File: config.mk
export PLATFORM = asap7
export DESIGN_NAME = period_meter_flat
export DESIGN_NICKNAME = d
export VERILOG_FILES = /design/src/rtl/period_meter_if.sv /design/src/rtl/period_meter.sv /design/src/flat_wrapper.sv
export SDC_FILE = /design/constraint.sdc
export NUM_CORES = 1
export LEC_CHECK = 0
export ABC_AREA = 1
export BUFFER_PORTS_ARGS = -buffer_cell BUFx2_ASAP7_75t_R
export CORE_UTILIZATION = 40
export CORNER = BC
export CTS_CLUSTER_SIZE = 20
export DETAILED_ROUTE_END_ITERATION = 8
export PLACE_DENSITY = 0.56
export SETUP_SLACK_MARGIN = 2.0
export SYNTH_ARGS = -nofsm -noshare
export SYNTH_HDL_FRONTEND = slang
export SYNTH_SLANG_ARGS = --single-unit
File: constraint.sdc
# times in ps, capacitances in fF
create_clock -name clk -period 260 [get_ports clk]
set_input_delay 52 -clock clk [delete_from_list [all_inputs] [get_ports clk]]
set_output_delay 52 -clock clk [all_outputs]
set_load 2 [all_outputs]
File: src/rtl/period_meter_if.sv
// Signal-side bundle for period_meter: measured input, controls and results.
// The master drives sig_in/enable/clear_ovf; the slave returns measurements.
interface period_meter_if #(
  parameter int CNT_W = 16
);
  logic             sig_in;
  logic             enable;
  logic             clear_ovf;
  logic [CNT_W-1:0] period;
  logic [CNT_W-1:0] high_time;
  logic             valid;
  logic             overflow;

  modport master (
    output sig_in, enable, clear_ovf,
    input  period, high_time, valid, overflow
  );

  modport slave (
    input  sig_in, enable, clear_ovf,
    output period, high_time, valid, overflow
  );
endinterface

File: src/rtl/period_meter.sv
// Measures period and high time of an asynchronous input in clk cycles.
// Counters saturate into a sticky overflow instead of wrapping.
module period_meter #(
  parameter int CNT_W = 16
) (
  input  logic         clk,
  input  logic         reset,
  period_meter_if.slave bus
);
  typedef enum logic {
    IDLE,
    MEASURE
  } state_t;

  localparam logic [CNT_W-1:0] MAX = '1;
  localparam logic [CNT_W-1:0] ONE = CNT_W'(1);

  state_t           r_state;
  logic             r_s1;
  logic             r_s2;
  logic             r_s3;
  logic [CNT_W-1:0] r_cnt;
  logic [CNT_W-1:0] r_hcnt;
  logic [CNT_W-1:0] r_period;
  logic [CNT_W-1:0] r_high;
  logic             r_valid;
  logic             r_ovf;
  logic             w_rise;

  assign w_rise = r_s2 & ~r_s3;

  always_ff @(posedge clk or posedge reset) begin
    if (reset) begin
      r_state  <= IDLE;
      r_s1     <= 1'b0;
      r_s2     <= 1'b0;
      r_s3     <= 1'b0;
      r_cnt    <= '0;
      r_hcnt   <= '0;
      r_period <= '0;
      r_high   <= '0;
      r_valid  <= 1'b0;
      r_ovf    <= 1'b0;
    end else begin
      r_s1    <= bus.sig_in;
      r_s2    <= r_s1;
      r_s3    <= r_s2;
      r_valid <= 1'b0;
      // A saturation below on this same cycle overrides the clear.
      if (bus.clear_ovf) begin
        r_ovf <= 1'b0;
      end
      if (!bus.enable) begin
        r_state <= IDLE;
        r_cnt   <= '0;
        r_hcnt  <= '0;
      end else begin
        unique case (r_state)
          IDLE: begin
            if (w_rise) begin
              r_state <= MEASURE;
              r_cnt   <= ONE;
              r_hcnt  <= ONE;
            end
          end
          MEASURE: begin
            if (w_rise) begin
              r_period <= r_cnt;
              r_high   <= r_hcnt;
              r_valid  <= 1'b1;
              r_cnt    <= ONE;
              r_hcnt   <= ONE;
            end else if (r_cnt == MAX) begin
              r_ovf   <= 1'b1;
              r_state <= IDLE;
              r_cnt   <= '0;
              r_hcnt  <= '0;
            end else begin
              r_cnt <= r_cnt + ONE;
              if (r_s2) begin
                r_hcnt <= r_hcnt + ONE;
              end
            end
          end
          default: r_state <= IDLE;
        endcase
      end
    end
  end

  assign bus.period    = r_period;
  assign bus.high_time = r_high;
  assign bus.valid     = r_valid;
  assign bus.overflow  = r_ovf;
endmodule

File: src/flat_wrapper.sv
// flat-port wrapper written by rule: the top's interface ports become plain ports
module period_meter_flat 
#(
  parameter int CNT_W = 16
)
  (clk, reset, bus_sig_in, bus_enable, bus_clear_ovf, bus_period, bus_high_time, bus_valid, bus_overflow);
  period_meter_if #(.CNT_W(CNT_W)) bus_i ();
  input  logic clk;
  input  logic reset;
  input wire logic [$bits(bus_i.sig_in)-1:0] bus_sig_in;
  input wire logic [$bits(bus_i.enable)-1:0] bus_enable;
  input wire logic [$bits(bus_i.clear_ovf)-1:0] bus_clear_ovf;
  output wire logic [$bits(bus_i.period)-1:0] bus_period;
  output wire logic [$bits(bus_i.high_time)-1:0] bus_high_time;
  output wire logic [$bits(bus_i.valid)-1:0] bus_valid;
  output wire logic [$bits(bus_i.overflow)-1:0] bus_overflow;
  assign bus_i.sig_in = bus_sig_in;
  assign bus_i.enable = bus_enable;
  assign bus_i.clear_ovf = bus_clear_ovf;
  assign bus_period = bus_i.period;
  assign bus_high_time = bus_i.high_time;
  assign bus_valid = bus_i.valid;
  assign bus_overflow = bus_i.overflow;
  period_meter #(.CNT_W(CNT_W)) u_core (.clk(clk), .reset(reset), .bus(bus_i));
endmodule
==> summary.md, run 1 <==
| Metric | Value |
|---|---|
| Most frequent cell after synthesis | INVx1 |
| Setup violations, final | 0 |
| GPL Wtd Cong | 0.510 |
| F_max | 4480 MHz |
| Final Non-Filler Cells | 597 |
| Minimum clock period | 223 ps |
| Fin. Hold Viols | 0 |
| Slew margin rel. | 63.1% |
| GRT overflow | 0 |
| CTS root buf | BUFx4 |
| TritonCTS buffer count | 9 |
| Crit. End Element | flip-flop |
| Reg2Reg Capture Point | u_core.r_hcnt[14] |
| Slew Viols, Final | 0 |
| Num rows | 43 |
| Min-Delay Endpoint | u_core.r_s1 |
| Area grow syn2layout | 16.8% |
| R2R cell count | 9 |
| Hold path cells | 2 |
| Core ar. | 136 sq um |
| Leading post-synthesis cells by cell area | DFFASRHQNx1 48%, NOR2x1 8.2%, AO21x1 6.5%, INVx1 6.1%, NAND3x1 5.8% |
| Status | finished, final reports clean |
| Setup TNS | 0 ps |
| Top cell type by total area after synthesis | DFFASRHQNx1 |
| Sequential-to-total area share from yosys stat | 47.8% |
| Hold Crit Start | bus_sig_in |
| Adder-Cell Fraction of Synth Area | 0% |
| DR pass1 iterations | 3 |
| Final ANT Viol Nets | 0 |
| Drt drc | 0 |
| Mapped Area | 55.5 sq um |
| XOR/XNOR Fraction of Synth Area | 2.31% |
| Port Buffers | 38 |
| CTS clk-pin slew, worst paths | 16 ps |
| Mean post-synth cell area | 0.140 sq um |
| Share of layout cells above drive strength 1 | 20.0% |
| Iter 0 DRT Violations | 73 |
| Yosys warns | 1 |
| Post-DP HPWL | 653 microns |
| Detailed-route via count | 3,434 |
| Top cells by count, synth | 77 x INVx1, 70 x DFFASRHQNx1, 52 x NOR2x1, 41 x AO21x1, 36 x NAND2x1 |
| Setup Skew | 2.49 ps |
| Nets | 515 |
| Detailed-route wire length per cell | 1.50 microns |
| Die W | 13.8 microns |
| Worst endpoint required time | 293 ps |
| WHS | 14.8 ps |
| Dominant synthesized flop cell | DFFASRHQNx1 |
| Clk buf depth | 2 |
| Main combinational cell family by area after synthesis | simple AND/OR/NAND/NOR gates |
| Clock sinks | 70 |
| Total Routing Usage GR | 6.21% |
| Clock Latency Late Sink | 46 ps |
| Tot Pwr | 901 uW |
| # Post-CTS Setup Buffers | 0 |
| Post-synth top area share | 47.8% |
| Initial Util | 40.8% |
| RSZ-0062 raised after global routing | false |
| Vias/cell | 5.75 |
| Final setup margin | 36.7 ps |
| H-tree depth | 3 |
| First-pass GRT wire length | 1500 microns |
| Max-cap viol count | 0 |
| LEAKAGE | 0.0290 uW |
| Worst Max-Slew Pin Slew | 118 ps |
| PwrDens | 13,900 nW/um^2 |
| Dpl cells | 584 |
| Min-Delay Path Class | input port to flip-flop |
| Worst r2r src | u_core.r_cnt[12] |
| Synthesized flop and latch total | 70 |
| Final Cycle Share | 85.9% |
| Setup CP Type | flip-flop to flip-flop |
| Crit start category | flip-flop |
| Simple-Gate Fraction of Synth Area | 26.5% |
| CTS tree | done |
| Top-level port count | 39 |
| Dpl ws | 41.2 ps |
| Largest net degree at the start of global routing | 35 |
| CP arrival | 256 ps |
| Post-Synthesis Cells | 396 |
| Post-synthesis compound-gate area fraction | 14.1% |
| DIE HEIGHT | 13.8 microns |
| Post-synth cell types | 29 |
| CP max FO | 16 |
| Asr flop ratio synth | 100% |
| VDD IR-drop max | 0.00380 V |
| Reg2reg setup slack | 37 ps |
| Die area | 190 sq um |
| Vias in the first global route | 3,175 |
| Routed WL | 896 microns |
| # diodes | 0 |
==> worst max-delay path: stages, from the launching register on <==
cell and delay (ps):
DFFASRHQNx1 59, NOR2x2 18, NAND2x2 13, NOR2x2 11
NAND2x2 9, OAI21x1 15, OAI21x1 18, BUFx3 38
NAND3x1 11, NAND2x1 12
==> area by class of cell <==
cell class / instances / area, sq um
flip-flops and latches: 70 / 26.5
fillers: 716 / 71.2
clock buffers: 11 / 1.39
repair buffers: 47 / 3.66
clock inverters: 1 / 0.0729
well taps: 86 / 2.51
inverters: 83 / 3.79
multi-input cells: 229 / 23.9
tie cells: 70 / 3.06
==> logic make-up after synthesis <==
| logic type | Yosys count |
|---|---|
| compound gates | 78 |
| simple gates | 143 |
| flops | 70 |
| other cells | 1 |
| buf+inv | 96 |
| xor+xnor | 8 |
==> report_power, final <==
group | internal [uW] | leakage [uW] | switching [uW] | total, uW
Clock | 136 | 0.00119 | 132 | 269
Sequential | 350 | 0.00746 | 35.2 | 385
Combinational | 113 | 0.0203 | 135 | 248
==> stage by stage <==
step                      util [%]  area, sq um
after global routing          47.7         64.9
final                         47.7         64.9
after CTS                     47.6         64.8
after detailed placement      46.6         63.4
after floorplan                  -         58.6
after global placement        46.6         63.4
==> per-layer routing <==
layer / GRT usage, % / wire (microns)
M7: 0 / 0
M6: 0 / 0
M5: 2.75 / 27
M4: 2.11 / 57
M3: 11.0 / 401
M2: 15.0 / 409
==> cell usage in the layout, fill, tap and decap left out, types with 3 or more instances in the layout <==
cell,synthesis,final
BUFx4,0,9
AOI21x1,4,4
AO21x1,41,41
NAND2x2,5,5
BUFx2,8,39
NAND3x1,20,20
XOR2x2,8,8
NOR2x1,52,52
NAND2x1,36,36
OA21x2,10,10
INVx1,77,76
AND3x1,16,16
AND2x2,7,7
OAI21x1,19,19
BUFx3,1,6
TIEHIx1,1,70
DFFASRHQNx1,70,70
INVx3,2,3
NOR2x2,5,5
INVx2,3,4
==> flip-flops by register name, indices dropped and copies added, names as in the netlist <==
signal                count
u_core.bus.overflow       1
u_core.r_cnt             16
u_core.r_s1               1
u_core.r_s3               1
u_core.bus.valid          1
u_core.r_state            1
u_core.r_hcnt            16
u_core.bus.period        16
u_core.bus.high_time     16
u_core.r_s2               1
==> timing repair <==
action | 4_1_cts | 5_1_grt
endpoints found under the hold margin | 0 | 1
resized for setup | 0 | 0
hold buffers | 0 | 1
==> worst max-delay path by stage <==
stage | startpoint | endpoint | slack, ps | cells past startpoint
floorplan | u_core.r_cnt[12] | u_core.r_hcnt[4] | 52 | 11
global placement | u_core.r_cnt[12] | u_core.r_cnt[8] | 43 | 9
detailed placement | u_core.r_cnt[12] | u_core.r_hcnt[14] | 41 | 9
CTS | u_core.r_cnt[12] | u_core.r_hcnt[14] | 38 | 9
global route | u_core.r_cnt[12] | u_core.r_hcnt[14] | 29 | 9
finish | u_core.r_cnt[12] | u_core.r_hcnt[14] | 37 | 9
Power figures use the tool's default switching activity.
==> run 2, diff against run 1 <==
Settings changed: REMOVE_ABC_BUFFERS set to 1.
==> run 2 against run 1 <==
  * Via count hardly changed
  * Sequential share of layout area is 0.30 points lower
  * Global-route usage is 0.14 points higher
  * Register-to-register slack worse by 8 ps
  * First-iteration DRC count is 15% higher
  * Maximum frequency is 3.4% lower
  * Non-clock buffer count is 1 lower
  * Cell area is 0.74% higher
  * Die area stayed put
  * Utilization is 0.35 points higher
  * Combinational power hardly changed
  * Clock skew is 0.51 ps higher
  * Largest cell class unchanged
==> summary.md, run 2 (same netlist as run 1, synthesis figures left out) <==
| Metric | Value |
|---|---|
| Status | finished, final reports clean |
| Commonest non-fill, non-tap cell in the layout | INVx1 |
| Detailed-route via count | 3,431 |
| VDD IR-drop max | 0.00465 V |
| Final setup margin | 28.8 ps |
| DIE HEIGHT | 13.8 microns |
| Storage cell area | 26.5 sq um |
| Crit-path cells | NOR2x2 -> NAND2x2 -> NOR2x2 -> NAND2x2 -> INVx1 -> AOI21x1 -> NOR2x2 -> INVx2 -> AND3x1 |
| Setup CP Type | flip-flop to flip-flop |
| Drt drc | 0 |
| Die W | 13.8 microns |
| Slowest library cell on the worst path | DFFASRHQNx1 |
| Setup violations, final | 0 |
| Routed WL | 908 microns |
| Clock Latency Late Sink | 47 ps |
| Initial Util | 40.8% |
| DR pass1 iterations | 2 |
| GPL Wtd Cong | 0.525 |
| Total Routing Usage GR | 6.36% |
| CTS tree | done |
| PwrDens | 14,700 nW/um^2 |
| Share of layout cells above drive strength 1 | 20.4% |
| Crit. End Element | flip-flop |
| Setup Skew | 3.01 ps |
| Top-level port count | 39 |
| Nets | 514 |
| Multi-input gate area | 23.9 sq um |
| Slew Viols, Final | 0 |
| Final Cycle Share | 88.9% |
| CP arrival | 264 ps |
| Post-CTS sizing | 0 |
| Filler cells | 747 |
| Max-cap viol count | 0 |
| Fin. Hold Viols | 0 |
| Setup TNS | 0 ps |
| First-pass GRT wire length | 1570 microns |
| RSZ-0062 raised after global routing | false |
| CTS root buf | BUFx4 |
| Area grow syn2layout | 17.7% |
| Crit start category | flip-flop |
| F_max | 4330 MHz |
| Iter 0 DRT Violations | 84 |
| Port Buffers | 38 |
| # diodes | 0 |
| Num rows | 43 |
| Clock sinks | 70 |
| Post-DP HPWL | 666 microns |
| CTS clk-pin slew, worst paths | 17 ps |
| Die area | 190 sq um |
| CP peak stage delay | 59 ps |
| Cell mode on critical path | NOR2x2 |
| Largest net degree at the start of global routing | 48 |
| CP max FO | 9 |
| TritonCTS buffer count | 9 |
| Vias in the first global route | 3,355 |
| Detailed-route wire length per cell | 1.51 microns |
| R2R cell count | 9 |
| Worst Max-Slew Pin Slew | 72.9 ps |
| Clk buf depth | 2 |
| Worst endpoint required time | 293 ps |
| H-tree depth | 3 |
| Dpl ws | 31.1 ps |
| Minimum clock period | 231 ps |
| Core ar. | 136 sq um |
| Reg2reg setup slack | 29 ps |
| GRT overflow | 0 |
| Layout Utilization | 48.0% |
| Vias/cell | 5.72 |
| Most frequent cells in the layout | 76 x INVx1, 70 x DFFASRHQNx1, 70 x TIEHIx1, 52 x NOR2x1 |
| Hold path cells | 2 |
| Min-Delay Path Class | input port to flip-flop |
| LEAKAGE | 0.0294 uW |
| Final ANT Viol Nets | 0 |
| Slew margin rel. | 77.2% |
-- run 2: per-stage QoR --
| stage | cell area, sq um | hold WS (ps) | cells | power [uW] |
|---|---|---|---|---|
| global route | 65.4 | 10.8 | 600 | 1000 |
| CTS | 65.3 | 0.808 | 599 | 973 |
| finish | 65.4 | 14.0 | 600 | 961 |
| floorplan | 57.2 | 30.8 | 452 | 569 |
| detailed placement | 63.3 | 31.8 | 583 | 642 |
| global placement | 63.3 | 31.4 | 583 | 640 |
-- run 2: area by class of cell --
type                       instances  share of cell area, %
clock buffer                      15                   2.97
multi-input combinational        229                   36.5
clock inverter                     1                  0.134
inverter                          83                   5.80
tap                               86                   3.84
tie                               70                   4.68
sequential                        70                   40.6
timing repair buffer              46                   5.47
-- run 2: critical path: cells and delay by family (launching register included) --
family                 cells  cell delay [ps]
DFF                        1               59
AOI/OAI and AO/OA          1               27
and+or+nand+nor            6               97
buffers and inverters      2               31
-- run 2: power breakdown --
part | total [uW] | leakage [uW] | internal [uW] | switching, uW
Clock | 329 | 0.00167 | 189 | 141
Sequential | 385 | 0.00746 | 350 | 35.0
Combinational | 247 | 0.0202 | 113 | 135
Total | 961 | 0.0294 | 651 | 310
-- run 2: worst paths after layout --
kind,from,to
setup / recovery,u_core.r_cnt[12],u_core.r_cnt[1]
hold / removal,bus_sig_in,u_core.r_s1
setup reg to reg,u_core.r_cnt[12],u_core.r_cnt[1]
hold reg to reg,u_core.r_s1,u_core.r_s2
max in group asynchronous,reset,u_core.r_hcnt[0]
min in group asynchronous,reset,u_core.bus.period[10]
-- run 2: routing by layer --
| layer | global-route usage, % | wire length [microns] |
|---|---|---|
| M4 | 2.01 | 49 |
| M2 | 15.2 | 415 |
| M5 | 2.57 | 30 |
| M3 | 11.6 | 413 |
| M7 | 0 | 0 |
| M6 | 0 | 0 |
-- run 2: what timing repair did --
| item | 4_1_cts | 5_1_grt |
|---|---|---|
| setup buffers | 0 | 0 |
| hold endpoints to repair | 0 | 1 |
| hold buffers | 0 | 1 |
| endpoints found under the setup margin | 0 | 0 |
==> run 3, diff against run 2 <==
Settings changed: CORE_UTILIZATION 40 to 25, PLACE_DENSITY 0.56 to 0.39.
Clock period 260 ps to 240 ps, I/O delays scaled along.
==> run 3 against run 2 <==
  * Non-clock buffer count rose by 2
  * Clock power is 21% higher
  * Critical path depth up 1
  * Critical path type unchanged
  * Critical endpoint is now u_core.r_hcnt[12]
  * Largest cell class unchanged
  * Largest power group unchanged
==> summary.md, run 3 (same netlist as run 1, synthesis figures left out) <==
| Metric | Value |
|---|---|
| Vias/cell | 5.50 |
| CTS clk-pin slew, worst paths | 18 ps |
| Fin. Hold Viols | 0 |
| CP arrival | 254 ps |
| Minimum clock period | 221 ps |
| Total Routing Usage GR | 4.67% |
| VDD IR-drop max | 0.00283 V |
| GPL Wtd Cong | 0.509 |
| Initial Util | 25.6% |
| F_max | 4530 MHz |
| CTS root buf | BUFx4 |
| Clock sinks | 70 |
| Internal | 729 uW |
| M4 routed WL | 49 microns |
| Clock Latency Late Sink | 48 ps |
| Clk buf depth | 2 |
| Top-level port count | 39 |
| GRT overflow | 0 |
| Die area | 286 sq um |
| Worst path top cell family by delay | simple AND/OR/NAND/NOR gates |
| Drt drc | 0 |
| Detailed-route via count | 3,434 |
| Worst r2r src | u_core.r_cnt[12] |
| Commonest non-fill, non-tap cell in the layout | INVx1 |
| Crit. End Element | flip-flop |
| Combinational Power Share | 25.0% |
| Slowest library cell on the worst path | DFFASRHQNx1 |
| Crit start category | flip-flop |
| Routed WL | 1020 microns |
| Share of layout cells above drive strength 1 | 20.7% |
| Nets | 516 |
| CP max FO | 11 |
| Setup TNS | 0 ps |
| Hold Crit Start | bus_sig_in |
| Net Sw Frac | 32.8% |
| Port Buffers | 38 |
| Core ar. | 217 sq um |
| Min-Delay Path Class | input port to flip-flop |
| Detailed-route wire length per cell | 1.64 microns |
| H-tree depth | 3 |
| Final ANT Viol Nets | 0 |
| Most frequent cells in the layout | 76 x INVx1, 70 x DFFASRHQNx1, 70 x TIEHIx1, 52 x NOR2x1, 41 x AO21x1 |
| Reg power frac | 38.4% |
| Setup violations, final | 0 |
| Num rows | 54 |
| WL M3 | 459 microns |
| Die W | 16.9 microns |
| Status | finished, final reports clean |
| Setup Skew | 3.08 ps |
| Max-cap viol count | 0 |
| Worst endpoint required time | 273 ps |
| Crit-path cells | NOR2x2 -> NAND2x2 -> NOR2x2 -> NAND2x2 -> INVx1 -> AOI21x1 -> BUFx3 -> AND2x2 -> NAND2x1 -> OAI21x1 |
| RSZ-0062 raised after global routing | false |
| CP peak stage delay | 60 ps |
| WHS | 9.23 ps |
| Worst setup path start | u_core.r_cnt[12] |
| WL M2 | 480 microns |
| Final Cycle Share | 92.0% |
| Post-route cell area | 66.6 sq um |
| Largest net degree at the start of global routing | 32 |
| Vias in the first global route | 3,268 |
| Iter 0 DRT Violations | 63 |
| CTS tree | done |
| PwrDens | 16,300 nW/um^2 |
| DIE HEIGHT | 16.9 microns |
| Clock power share | 36.6% |
| Post-DP HPWL | 735 microns |
| First-pass GRT wire length | 1680 microns |
| Slew Viols, Final | 0 |
| Area grow syn2layout | 20.0% |
| DR pass1 iterations | 3 |
| LEAKAGE | 0.0301 uW |
| WP buf/inv | 2 |
| Worst Max-Slew Pin Slew | 75.4 ps |
| Switching power | 356 uW |
| # diodes | 0 |
| Slew margin rel. | 76.4% |
| TritonCTS buffer count | 9 |
| Placed Area | 64.3 sq um |
| Setup CP Type | flip-flop to flip-flop |
## run 3: cell types whose count changed in the layout (fill, tap and decap cells not counted)
cell    previous run  this run
INVx4              2         1
INVx5              0         2
BUFx12             3         4
BUFx6f             2         6
BUFx3              5         3
BUFx2             41        39
## run 3: metrics by stage
stage	total power [uW]	cells	util, %	setup slack [ps]
2_1_floorplan	616	452	-	-15.6
3_3_place_gp	702	607	29.7	25.6
3_5_place_dp	701	607	29.7	22.4
4_1_cts	1100	624	30.8	18.6
5_1_grt	1130	624	30.8	10.2
6_report	1080	624	30.8	19.2
## run 3: final timing paths
check	slack, ps	cells past startpoint	end
worst min register to register	31	1	u_core.r_s2
min in group asynchronous	12	2	u_core.bus.valid
worst max register to register	19	10	u_core.r_hcnt[12]
max in group asynchronous	165	3	u_core.r_hcnt[2]
worst max-delay path	19	10	u_core.r_hcnt[12]
worst min-delay path	9	2	u_core.r_s1
## run 3: layout make-up
class	instances	area [sq um]
sequential	70	26.5
tie	70	3.06
inverter	83	3.79
multi-input combinational	229	23.9
clock inverter	2	0.204
clock buffer	14	2.03
tap	108	3.15
timing repair buffer	48	3.98
fill	1056	150
## run 3: timing repair
| item | 4_1_cts | 5_1_grt |
|---|---|---|
| endpoints found under the hold margin | 1 | 0 |
| hold buffers | 1 | 0 |
| resized for setup | 0 | 0 |
| setup buffers | 0 | 0 |
## run 3: worst register-to-register path: stages, from the launching register on
cell and delay, ps:
DFFASRHQNx1 60, NOR2x2 19, NAND2x2 13, NOR2x2 11
NAND2x2 9, INVx1 9, AOI21x1 17, BUFx3 29
AND2x2 24, NAND2x1 7, OAI21x1 8
## run 3: layer usage
metal	up-vias	share of wire [%]	track usage, %
M7	-	0	0
M6	0	0	0
M5	0	3.3	1.71
M4	34	4.8	1.55
M3	86	45	8.22
M2	1938	47	11.6
M1	1376	-	-
## run 3: power by group through the flow
| stage | sequential, uW | combinational, uW | clock [uW] |
|---|---|---|---|
| 3_5_place_dp | 426 | 275 | 0 |
| 4_1_cts | 417 | 277 | 410 |
| 6_report | 417 | 272 | 397 |
| 2_1_floorplan | 423 | 193 | 0 |
| 3_3_place_gp | 426 | 276 | 0 |
| 5_1_grt | 420 | 289 | 423 |
